### src/rtl/jtpang_pkg.sv
`default_nettype none
// ============================================================================
//  Module      : jtpang_pkg
//  Description : Shared types and constants for the object-DMA bus arbiter.
//  Revision    : 1.0 - initial release
// ============================================================================
package jtpang_pkg;

    // Bus arbiter state encoding
    typedef enum logic [1:0] {
        ST_IDLE    = 2'd0,
        ST_WAIT    = 2'd1,
        ST_GRANT   = 2'd2,
        ST_RELEASE = 2'd3
    } dma_state_t;

    // Upper VRAM address bits presented while the DMA engine owns the bus
    localparam logic [2:0] C_DMA_MSB_DEF = 3'b111;

    // Width of the CPU-release delay counter
    localparam int C_REL_CNT_W = 8;

endpackage
`default_nettype wire

### src/rtl/jtpang_dmabus_trig.sv
`default_nettype none
// ============================================================================
//  Module      : jtpang_dmabus_trig
//  Description : Rising-edge detector for the DMA trigger port write. Fires
//                once on the first enabled tick of an access; further ticks
//                of the same held access are ignored.
//  Revision    : 1.0 - initial release
// ============================================================================
module jtpang_dmabus_trig (
    input  logic clk,
    input  logic rst,
    input  logic i_cen,
    input  logic i_sel,
    output logic o_fire
);

    logic r_last;

    // Remember the select level seen at the previous enabled tick
    always_ff @(posedge clk) begin
        if (rst) begin
            r_last <= 1'b0;
        end else if (i_cen) begin
            r_last <= i_sel;
        end
    end

    assign o_fire = i_cen & i_sel & ~r_last;

endmodule
`default_nettype wire

### src/rtl/jtpang_dmabus.sv
`default_nettype none
// ============================================================================
//  Module      : jtpang_dmabus
//  Description : Arbitrates VRAM between the CPU and the object DMA engine.
//                Grants the bus only between CPU memory/IO cycles, holds the
//                CPU through a short release tail, and turns CPU writes to
//                the DMA port into single-clock start pulses.
//  Revision    : 1.0 - initial release
// ============================================================================
module jtpang_dmabus
    import jtpang_pkg::*;
#(
    parameter logic [2:0] DMA_MSB = C_DMA_MSB_DEF,
    parameter int         REL_DLY = 2
) (
    input  logic        clk,
    input  logic        rst,
    input  logic        cpu_cen,
    input  logic        cpu_mreq_n,
    input  logic        cpu_iorq_n,
    input  logic        dmaport_cs,
    input  logic        wr_n,
    input  logic [11:0] cpu_addr,
    input  logic        busrq,
    input  logic [8:0]  dma_addr,
    output logic        busak_n,
    output logic        cpu_hold,
    output logic        dma_go,
    output logic [11:0] vram_addr
);

    localparam logic [C_REL_CNT_W-1:0] C_REL_LAST = C_REL_CNT_W'(REL_DLY - 1);

    dma_state_t             r_state;
    logic                   r_busak_n;
    logic                   r_cpu_hold;
    logic                   r_dma_go;
    logic                   r_pending;
    logic [C_REL_CNT_W-1:0] r_rel_cnt;
    logic                   w_trig;
    logic                   w_cpu_idle;

    jtpang_dmabus_trig u_trig (
        .clk    (clk),
        .rst    (rst),
        .i_cen  (cpu_cen),
        .i_sel  (dmaport_cs & ~wr_n),
        .o_fire (w_trig)
    );

    // The CPU is between bus cycles only when neither request is active
    assign w_cpu_idle = cpu_mreq_n & cpu_iorq_n;

    // Arbiter FSM, release counter and pending-trigger handling
    always_ff @(posedge clk) begin
        r_dma_go <= 1'b0;
        if (rst) begin
            r_state    <= ST_IDLE;
            r_busak_n  <= 1'b1;
            r_cpu_hold <= 1'b0;
            r_pending  <= 1'b0;
            r_rel_cnt  <= '0;
        end else if (cpu_cen) begin
            case (r_state)
                ST_IDLE: begin
                    if (busrq) begin
                        r_state <= ST_WAIT;
                    end
                end
                ST_WAIT: begin
                    // A dropped request aborts before any grant is given
                    if (!busrq) begin
                        r_state <= ST_IDLE;
                    end else if (w_cpu_idle) begin
                        r_state    <= ST_GRANT;
                        r_busak_n  <= 1'b0;
                        r_cpu_hold <= 1'b1;
                    end
                end
                ST_GRANT: begin
                    if (!busrq) begin
                        r_state   <= ST_RELEASE;
                        r_busak_n <= 1'b1;
                        r_rel_cnt <= '0;
                    end
                end
                ST_RELEASE: begin
                    // A new request here waits for IDLE, so grants never chain
                    if (r_rel_cnt == C_REL_LAST) begin
                        r_state    <= ST_IDLE;
                        r_cpu_hold <= 1'b0;
                        r_rel_cnt  <= '0;
                    end else begin
                        r_rel_cnt <= r_rel_cnt + 1'b1;
                    end
                end
                default: begin
                    r_state    <= ST_IDLE;
                    r_busak_n  <= 1'b1;
                    r_cpu_hold <= 1'b0;
                end
            endcase

            // Only one trigger may be outstanding; extras are dropped
            if (r_pending && (r_state == ST_IDLE)) begin
                r_dma_go  <= 1'b1;
                r_pending <= 1'b0;
            end else if (w_trig) begin
                r_pending <= 1'b1;
            end
        end
    end

    assign busak_n   = r_busak_n;
    assign cpu_hold  = r_cpu_hold;
    assign dma_go    = r_dma_go;
    assign vram_addr = r_busak_n ? cpu_addr : {DMA_MSB, dma_addr};

endmodule
`default_nettype wire
### config.mk
export PLATFORM = asap7
export DESIGN_NAME = jtpang_dmabus
export DESIGN_NICKNAME = d
export VERILOG_FILES = /design/src/rtl/jtpang_pkg.sv /design/src/rtl/jtpang_dmabus_trig.sv /design/src/rtl/jtpang_dmabus.sv
export SDC_FILE = /design/constraint.sdc
export NUM_CORES = 1
export LEC_CHECK = 0
export ABC_AREA = 1
export BUFFER_PORTS_ARGS = -buffer_cell BUFx2_ASAP7_75t_R
export CAP_MARGIN = 10
export CORE_MARGIN = 1
export CORE_UTILIZATION = 30
export CORNER = BC
export CTS_BUF_LIST = BUFx2_ASAP7_75t_R
export DETAILED_ROUTE_END_ITERATION = 8
export PLACE_DENSITY_LB_ADDON = 0.12
export SETUP_SLACK_MARGIN = 20.0
export SYNTH_ARGS = -nofsm -noshare
export SYNTH_HDL_FRONTEND = slang
export SYNTH_SLANG_ARGS = --single-unit
### constraint.sdc
# times in ps, capacitances in fF
create_clock -name clk -period 210 [get_ports clk]
set_input_delay 31.5 -clock clk [delete_from_list [all_inputs] [get_ports clk]]
set_output_delay 31.5 -clock clk [all_outputs]
set_load 1 [all_outputs]
==> impl_metrics.env, run 1 <==
export IMPL_setup_viol=0
export IMPL_synth_top_area_cell="DFFHQNx1"
export IMPL_cts_clk_slew_worst_paths_ps=21
export IMPL_cp_data_arrival_time_ps=197
export IMPL_gr_max_usage_layer="M2"
export IMPL_yosysWarnings=1
export IMPL_skew_ps=2.41
export IMPL_synth_xor_area_share_pct=0
export IMPL_grt_pass1_vias=1106
export IMPL_syn_instance_count=136
export IMPL_clock_root_buffer="BUFx2"
export IMPL_synth_compound_area_share_pct=20.8
export IMPL_gp_congestion=0.499
export IMPL_die_h_um=9.18
export IMPL_cts_tree="built"
export IMPL_hpwl_um=256
export IMPL_rsz0062_at_grt="false"
export IMPL_io_pins=44
export IMPL_drt_initial_drc_count=15
export IMPL_rows=26
export IMPL_slew_violations=0
export IMPL_synth_comb_area_leader="simple AND/OR/NAND/NOR gates"
export IMPL_setup_tns_ps=0
export IMPL_synth_top_area_share_pct=28.3
export IMPL_min_period_ps=176
export IMPL_reg2reg_setup_slack_ps=34
export IMPL_place_area_sq_um=19.8
export IMPL_clock_fmax_ghz=5.69
export IMPL_hold_ws_ps=7.61
export IMPL_crit_end="r_rel_cnt[6]"
export IMPL_m3_usage_pct=7.84
export IMPL_utilization_pct=40.1
export IMPL_r2r_cells=4
export IMPL_grt_start_max_net_pins=13
export IMPL_num_antenna_cells=0
export IMPL_drc_errors=0
export IMPL_yosys_top_cells_area="DFFHQNx1, NAND2x1, NOR2x1, AND2x2, OAI21x1"
export IMPL_numClockSinks=15
export IMPL_worstSetupPathType="reg -> reg"
export IMPL_synth_fa_ha_area_share_pct=0
export IMPL_multi_input_comb_area_sq_um=9.72
export IMPL_m2_usage_pct=10.9
export IMPL_hp_class="in -> reg"
export IMPL_dieArea_sq_um=84.2
export IMPL_firstDrtPassIters=2
export IMPL_final_area_sq_um=20.1
export IMPL_crit_reg2reg_launch="r_state[1]"
export IMPL_avgSynthCellArea_sq_um=0.114
export IMPL_core_area_sq_um=50.0
export IMPL_start_util_pct=30.9
export IMPL_grt_pass1_wl_um=505
export IMPL_timing_rr_end="r_rel_cnt[6]"
export IMPL_ff_latch_area_sq_um=4.37
export IMPL_yosys_area_share_simple_pct=42.1
export IMPL_cts_resized_gates=0
export IMPL_grt_m4_usage_pct=2.16
export IMPL_nets=210
export IMPL_synth_cell_area_sq_um=15.5
export IMPL_cts_hold_buf=0
export IMPL_detail_route_antenna_nets=0
export IMPL_post_cts_setup_buffers=0
export IMPL_slew_headroom_pct=76.2
export IMPL_vias=1195
export IMPL_grtUsageTotal_pct=4.52
export IMPL_p_leak_nw=11.5
export IMPL_wl_per_cell_um=1.33
export IMPL_layout_drive_gt1_share_pct=41.1
export IMPL_seq_area_frac_synth_pct=28.3
export IMPL_critPathLaunchType="flop"
export IMPL_synthToLayoutAreaGrowth_pct=29.9
export IMPL_crit_start="r_state[1]"
export IMPL_synthDistinctLibCells=22
export IMPL_hold_viol=0
export IMPL_pwr_density_cell_nw_per_um2=13000
export IMPL_io_buffers=43
export IMPL_cts_max_level=1
export IMPL_cts_made_buffers=3
export IMPL_cts_path_max_buffers=2
export IMPL_die_w_um=9.18
export IMPL_status="completed"
export IMPL_crit_required_ps=232
export IMPL_max_cap_viol_count=0
export IMPL_syn_nets=165
export IMPL_drt_vias_per_instance=5.15
export IMPL_fillers=270
export IMPL_ys_ff_latch=15
export IMPL_cp_max_fo=8
export IMPL_gr_total_overflow=0
export IMPL_peakVddDrop_mv=2.07
export IMPL_clk_latency_ps=32
export IMPL_wirelength_um=308
export IMPL_finalCritPeriodShare_pct=83.7
export IMPL_tightestPinTransition_ps=76.2
export IMPL_cp_end_kind="flop"
cell families (layout without fill, tap and decap cells):
| logic type | count (synthesis) | in the layout |
|---|---|---|
| simple gates | 68 | 68 |
| compound gates | 30 | 30 |
| buf+inv | 23 | 67 |
| flops | 15 | 15 |
worst max-delay path: stages, from the launching register on:
cell	delay, ps
DFFHQNx1	71
AOI211x1	38
NAND2x2	29
NOR2x2	13
NOR3x1	11
cells in the final DEF, fill, tap and decap left out, drive strengths merged:
cell,Yosys,layout
BUF,4,48
NAND2,19,19
INV,19,19
NOR2,18,18
DFFHQN,15,15
AND2,14,14
AO21,13,13
OAI21,10,10
AND3,7,7
OR2,4,4
AOI21,4,4
NOR3,3,3
NAND3,2,2
AOI211,2,2
OA21,1,1
OR4,1,1
sequential cells by signal, summed over array words and instances, names as in the netlist:
register	flops
r_rel_cnt	8
cpu_hold	1
u_trig.r_last	1
dma_go	1
busak_n	1
r_state	2
r_pending	1
metrics by stage:
| stage | cells | setup WS (ps) | total power, mW |
|---|---|---|---|
| 6_report | 232 | 34.3 | 0.261 |
| 5_1_grt | 232 | 28.4 | 0.269 |
| 4_1_cts | 232 | 36.0 | 0.264 |
| 3_5_place_dp | 228 | 32.1 | 0.204 |
| 3_3_place_gp | 228 | 33.9 | 0.203 |
| 2_1_floorplan | 136 | 58.4 | 0.179 |
power by group:
part / internal [mW] / switching (mW)
sequential: 0.113 / 0.00762
clock: 0.0255 / 0.0364
combinational: 0.0388 / 0.0397
layer usage:
metal,wire (um),part of all wire (%)
M7,0,0
M6,0,0
M5,7,2.3
M4,31,10
M3,128,42
M2,140,45
Yosys cell counts:
| library cell | number |
|---|---|
| BUFx6f | 1 |
| OA21x2 | 1 |
| DFFHQNx1 | 15 |
| INVx1 | 15 |
| OR2x2 | 4 |
| NAND2x1 | 18 |
| NOR3x1 | 3 |
| AND3x1 | 7 |
| OAI21x1 | 10 |
| BUFx4f | 1 |
| NAND3x1 | 2 |
| OR4x1 | 1 |
| BUFx2 | 2 |
| INVx2 | 2 |
| AND2x2 | 14 |
| NOR2x1 | 16 |
| NOR2x2 | 2 |
| NAND2x2 | 1 |
| INVx4 | 2 |
| AO21x1 | 13 |
| AOI211x1 | 2 |
| AOI21x1 | 4 |
layout make-up:
type,instances,area share [%]
Tap cell,52,7.55
Clock buffer,4,1.45
Multi-Input combinational cell,98,48.4
Sequential cell,15,21.8
Timing Repair Buffer,44,16.0
Inverter,19,4.72
worst min-delay path by stage:
stage,from,to,cells after the start
after floorplan,rst,cpu_hold,1
after global placement,cpu_hold,cpu_hold,3
after detailed placement,cpu_hold,cpu_hold,3
after CTS,rst,cpu_hold,2
after global routing,rst,cpu_hold,2
final,rst,cpu_hold,2
Power figures use the tool's default switching activity.
==> run 2: changes to the inputs <==
==> constraint.sdc (replaced) <==
# times in ps, capacitances in fF
create_clock -name clk -period 148 [get_ports clk]
set_input_delay 22.2 -clock clk [delete_from_list [all_inputs] [get_ports clk]]
set_output_delay 22.2 -clock clk [all_outputs]
set_load 1 [all_outputs]
==> impl_metrics.env, run 2 (synthesis gave the netlist of run 1 again) <==
export IMPL_p_leak_nw=16.6
export IMPL_peakVddDrop_mv=2.95
export IMPL_clk_latency_ps=33
export IMPL_hp_class="in -> reg"
export IMPL_cts_max_level=1
export IMPL_hpwl_um=280
export IMPL_critPathLaunchType="flop"
export IMPL_skew_ps=2.74
export IMPL_hold_viol=0
export IMPL_worstSetupPathType="reg -> out"
export IMPL_crit_start="busak_n"
export IMPL_regMostFlops="r_rel_cnt"
export IMPL_start_util_pct=30.9
export IMPL_detail_route_antenna_nets=0
export IMPL_worst_slack_ps=-15.4
export IMPL_dp_slack_ps=-7.18
export IMPL_firstDrtPassIters=3
export IMPL_core_area_sq_um=50.0
export IMPL_grt_pass1_vias=1266
export IMPL_wirelength_um=358
export IMPL_layout_commonest_cell="BUFx2"
export IMPL_numClockSinks=15
export IMPL_rows=26
export IMPL_cts_path_max_buffers=2
export IMPL_multi_input_comb_area_sq_um=10.1
export IMPL_grt_start_max_net_pins=13
export IMPL_clock_root_buffer="BUFx2"
export IMPL_die_w_um=9.18
export IMPL_synthToLayoutAreaGrowth_pct=55.1
export IMPL_drt_initial_drc_count=5
export IMPL_cts_clk_slew_worst_paths_ps=23
export IMPL_clock_fmax_ghz=6.12
export IMPL_finalCritPeriodShare_pct=110
export IMPL_gr_total_overflow=0
export IMPL_fillers=275
export IMPL_slew_headroom_pct=86.2
export IMPL_m3_length_um=158
export IMPL_largestRegisters="r_rel_cnt x8, r_state x2"
export IMPL_violations="setup timing"
export IMPL_setup_viol=13
export IMPL_layout_drive_gt1_share_pct=54.2
export IMPL_io_buffers=43
export IMPL_r2r_cells=7
export IMPL_io_pins=44
export IMPL_min_delay_start="rst"
export IMPL_ff_latch_area_sq_um=4.39
export IMPL_pwr_density_cell_nw_per_um2=18000
export IMPL_drt_vias_per_instance=5.14
export IMPL_rsz0062_at_grt="true"
export IMPL_vias=1358
export IMPL_gp_congestion=0.500
export IMPL_max_cap_viol_count=0
export IMPL_dr_wl_m4_um=35
export IMPL_grtUsageTotal_pct=5.09
export IMPL_hold_ws_ps=9.66
export IMPL_m2Wirelength_um=154
export IMPL_die_h_um=9.18
export IMPL_drc_errors=0
export IMPL_reg2reg_setup_slack_ps=-5
export IMPL_status="finished, violations left"
export IMPL_grt_pass1_wl_um=564
export IMPL_largest_reg_flops=8
export IMPL_num_antenna_cells=0
export IMPL_finalPower_mw=0.433
export IMPL_crit_reg2reg_launch="r_state[0]"
export IMPL_wl_per_cell_um=1.36
export IMPL_cp_end_kind="output port"
export IMPL_utilization_pct=47.9
export IMPL_cts_tree="built"
export IMPL_nets=242
export IMPL_cp_max_fo=12
export IMPL_crit_end="vram_addr[8]"
export IMPL_most_common_layout_cells="BUFx2, BUFx3, NOR2x1"
export IMPL_dieArea_sq_um=84.2
export IMPL_tightestPinTransition_ps=44.2
export IMPL_crit_required_ps=126
export IMPL_cts_made_buffers=3
export IMPL_timing_rr_end="busak_n"
export IMPL_slew_violations=0
export IMPL_cp_data_arrival_time_ps=141
export IMPL_min_period_ps=163
-- run 2: power by group --
part	internal (mW)	switching, mW
combinational	0.0960	0.0801
clock	0.0361	0.0546
sequential	0.160	0.00551
total	0.292	0.140
-- run 2: timing repair --
action	in CTS	in global routing
setup buffers	7	7
endpoints found under the hold margin	1	0
endpoints found under the setup margin	25	27
resized for setup	9	15
hold buffers	1	0
gates cloned	0	1
pin swaps	14	15
-- run 2: layout make-up --
cell class                 instances  share of cell area, %
multi-input combinational         98                   42.3
timing repair buffer              75                   27.1
sequential                        15                   18.3
tap                               52                   6.33
clock buffer                       4                   1.22
timing repair inverter             1                  0.304
inverter                          19                   4.38
-- run 2: per-layer routing --
metal  share of wire (%)  track usage [%]
M2                    43             12.0
M3                    44             9.35
M4                   9.8             1.92
M5                   2.5             1.50
M6                     0                0
M7                     0                0
-- run 2: worst min-delay path by stage --
stage          endpoint  depth (start not counted)
2_1_floorplan  cpu_hold                          1
3_3_place_gp   cpu_hold                          2
3_5_place_dp   cpu_hold                          2
4_1_cts        cpu_hold                          3
5_1_grt        cpu_hold                          3
6_report       cpu_hold                          3
-- run 2: through the flow --
step / cells / setup TNS (ps) / area [sq um]
floorplan: 136 / -7.15 / 15.5
global placement: 244 / -12.5 / 21.3
detailed placement: 244 / -22.0 / 21.3
CTS: 256 / -167 / 22.8
global route: 264 / -232 / 24.0
finish: 264 / -143 / 24.0
-- run 2: worst max-delay path: stages (launching register included) --
cell and delay (ps):
DFFHQNx1 43, BUFx6f 19, AND2x2 16, AO21x1 15, BUFx2 14
==> run 3: changes to the inputs <==
--- a/config.mk
+++ b/config.mk
@@ -14,6 +14,7 @@
 export CTS_BUF_LIST = BUFx2_ASAP7_75t_R
 export DETAILED_ROUTE_END_ITERATION = 8
 export PLACE_DENSITY_LB_ADDON = 0.12
+export RECOVER_POWER = 50
 export SETUP_SLACK_MARGIN = 20.0
 export SYNTH_ARGS = -nofsm -noshare
 export SYNTH_HDL_FRONTEND = slang
==> impl_metrics.env, run 3 (synthesis gave the netlist of run 1 again) <==
export IMPL_status="finished, violations left"
export IMPL_violations="setup timing"
export IMPL_grt_pass1_vias=1266
export IMPL_crit_required_ps=126
export IMPL_max_cap_viol_count=0
export IMPL_rows=26
export IMPL_grtUsageTotal_pct=5.09
export IMPL_cp_depth=4
export IMPL_slowest_stage="DFFHQNx1"
export IMPL_dr_wl_m4_um=36
export IMPL_layout_commonest_cell="BUFx2"
export IMPL_gp_congestion=0.500
export IMPL_tightestPinTransition_ps=44.7
export IMPL_numClockSinks=15
export IMPL_place_area_sq_um=21.3
export IMPL_synthToLayoutAreaGrowth_pct=55.0
export IMPL_hold_viol=0
export IMPL_hpwl_um=280
export IMPL_min_period_ps=163
export IMPL_regMostFlops="r_rel_cnt"
export IMPL_slew_headroom_pct=86.0
export IMPL_die_w_um=9.18
export IMPL_critPathLaunchType="flop"
export IMPL_io_pins=44
export IMPL_p_leak_nw=16.6
export IMPL_m3_length_um=157
export IMPL_largestRegisters="r_rel_cnt x8, r_state x2"
export IMPL_pwr_density_cell_nw_per_um2=18000
export IMPL_crit_start="busak_n"
export IMPL_cp_end_kind="output port"
export IMPL_start_util_pct=30.9
export IMPL_crit_buf_inv=2
export IMPL_cts_made_buffers=3
export IMPL_firstDrtPassIters=3
export IMPL_detail_route_antenna_nets=0
export IMPL_gr_total_overflow=0
export IMPL_die_h_um=9.18
export IMPL_final_area_sq_um=24.0
export IMPL_highest_layer="M5"
export IMPL_vias=1347
export IMPL_most_common_layout_cells="BUFx2, BUFx3, NOR2x1"
export IMPL_finalCritPeriodShare_pct=110
export IMPL_crit_end="vram_addr[8]"
export IMPL_crit_reg2reg_launch="r_state[0]"
export IMPL_worstSetupPathType="reg -> out"
export IMPL_cp_slowest_stage_delay_ps=43
export IMPL_worst_slack_ps=-15.4
export IMPL_utilization_pct=47.9
export IMPL_final_cell_count_no_fill=264
export IMPL_clk_latency_ps=33
export IMPL_clock_fmax_ghz=6.12
export IMPL_crit_path_cell_trace="BUFx6f > AND2x2 > AO21x1 > BUFx2"
export IMPL_largest_reg_flops=8
export IMPL_grt_pass1_wl_um=564
export IMPL_finalPower_mw=0.432
export IMPL_cts_tree="built"
export IMPL_reg2reg_setup_slack_ps=-4
export IMPL_rsz0062_at_grt="true"
export IMPL_hold_ws_ps=9.65
export IMPL_r2r_cells=7
export IMPL_layout_drive_gt1_share_pct=54.2
export IMPL_cts_clk_slew_worst_paths_ps=23
export IMPL_wirelength_um=357
export IMPL_slew_violations=0
export IMPL_core_area_sq_um=50.0
export IMPL_peakVddDrop_mv=2.95
export IMPL_setup_tns_ps=-143
export IMPL_dieArea_sq_um=84.2
export IMPL_m2Wirelength_um=154
export IMPL_cp_max_fo=12
export IMPL_grt_start_max_net_pins=13
export IMPL_io_buffers=43
export IMPL_timing_rr_end="busak_n"
export IMPL_num_antenna_cells=0
export IMPL_drc_errors=0
export IMPL_clock_root_buffer="BUFx2"
export IMPL_wl_per_cell_um=1.35
export IMPL_cp_data_arrival_time_ps=141
export IMPL_setup_viol=14
export IMPL_dp_slack_ps=-7.18
export IMPL_critPathTopFamily="flip-flops"
export IMPL_drt_vias_per_instance=5.10
export IMPL_cts_max_level=1
export IMPL_cts_path_max_buffers=2
export IMPL_numPlacedInstances=244
export IMPL_skew_ps=2.95
export IMPL_nets=242
export IMPL_drt_initial_drc_count=6
export IMPL_hp_class="in -> reg"
-- run 3: changes by cell type in the layout (fill, tap and decap cells not counted) --
cell   delta
BUFx3     -1
BUFx2     +1
-- run 3: layer usage --
metal	track usage (%)	vias to the layer above
M7	0	-
M6	0	0
M5	1.50	0
M4	1.92	11
M3	9.35	74
M2	12.0	681
M1	-	581
-- run 3: worst min-delay path by stage --
stage	startpoint	endpoint	slack, ps	cells past startpoint
CTS	rst	cpu_hold	9	3
global placement	rst	cpu_hold	36	2
detailed placement	rst	cpu_hold	36	2
global route	rst	cpu_hold	9	3
finish	rst	cpu_hold	10	3
floorplan	rst	cpu_hold	17	1
-- run 3: tightest hold or removal path: cells and delay by family --
family	cells	cell delay, ps
buf+inv	2	27
compound gates	1	7
-- run 3: what timing repair did --
| action | in CTS | in global routing |
|---|---|---|
| setup buffers | 7 | 7 |
| endpoints found under the hold margin | 1 | 0 |
| pin swaps | 14 | 15 |
| gates cloned | 0 | 1 |
| gates resized for setup | 9 | 15 |
| hold buffers | 1 | 0 |
| setup endpoints to repair | 25 | 27 |
-- run 3: power breakdown --
group,internal [mW],total (mW),switching (mW)
combinational,0.0958,0.176,0.0801
clock,0.0361,0.0903,0.0541
sequential,0.160,0.166,0.00549
total,0.292,0.432,0.140
-- run 3: area by class of cell --
cell class	count	area (sq um)
clock buffers	4	0.292
multi-input cells	98	10.1
well taps	52	1.52
repair inverters	1	0.0729
fillers	276	26.1
flip-flops and latches	15	4.39
repair buffers	75	6.49
inverters	19	1.05
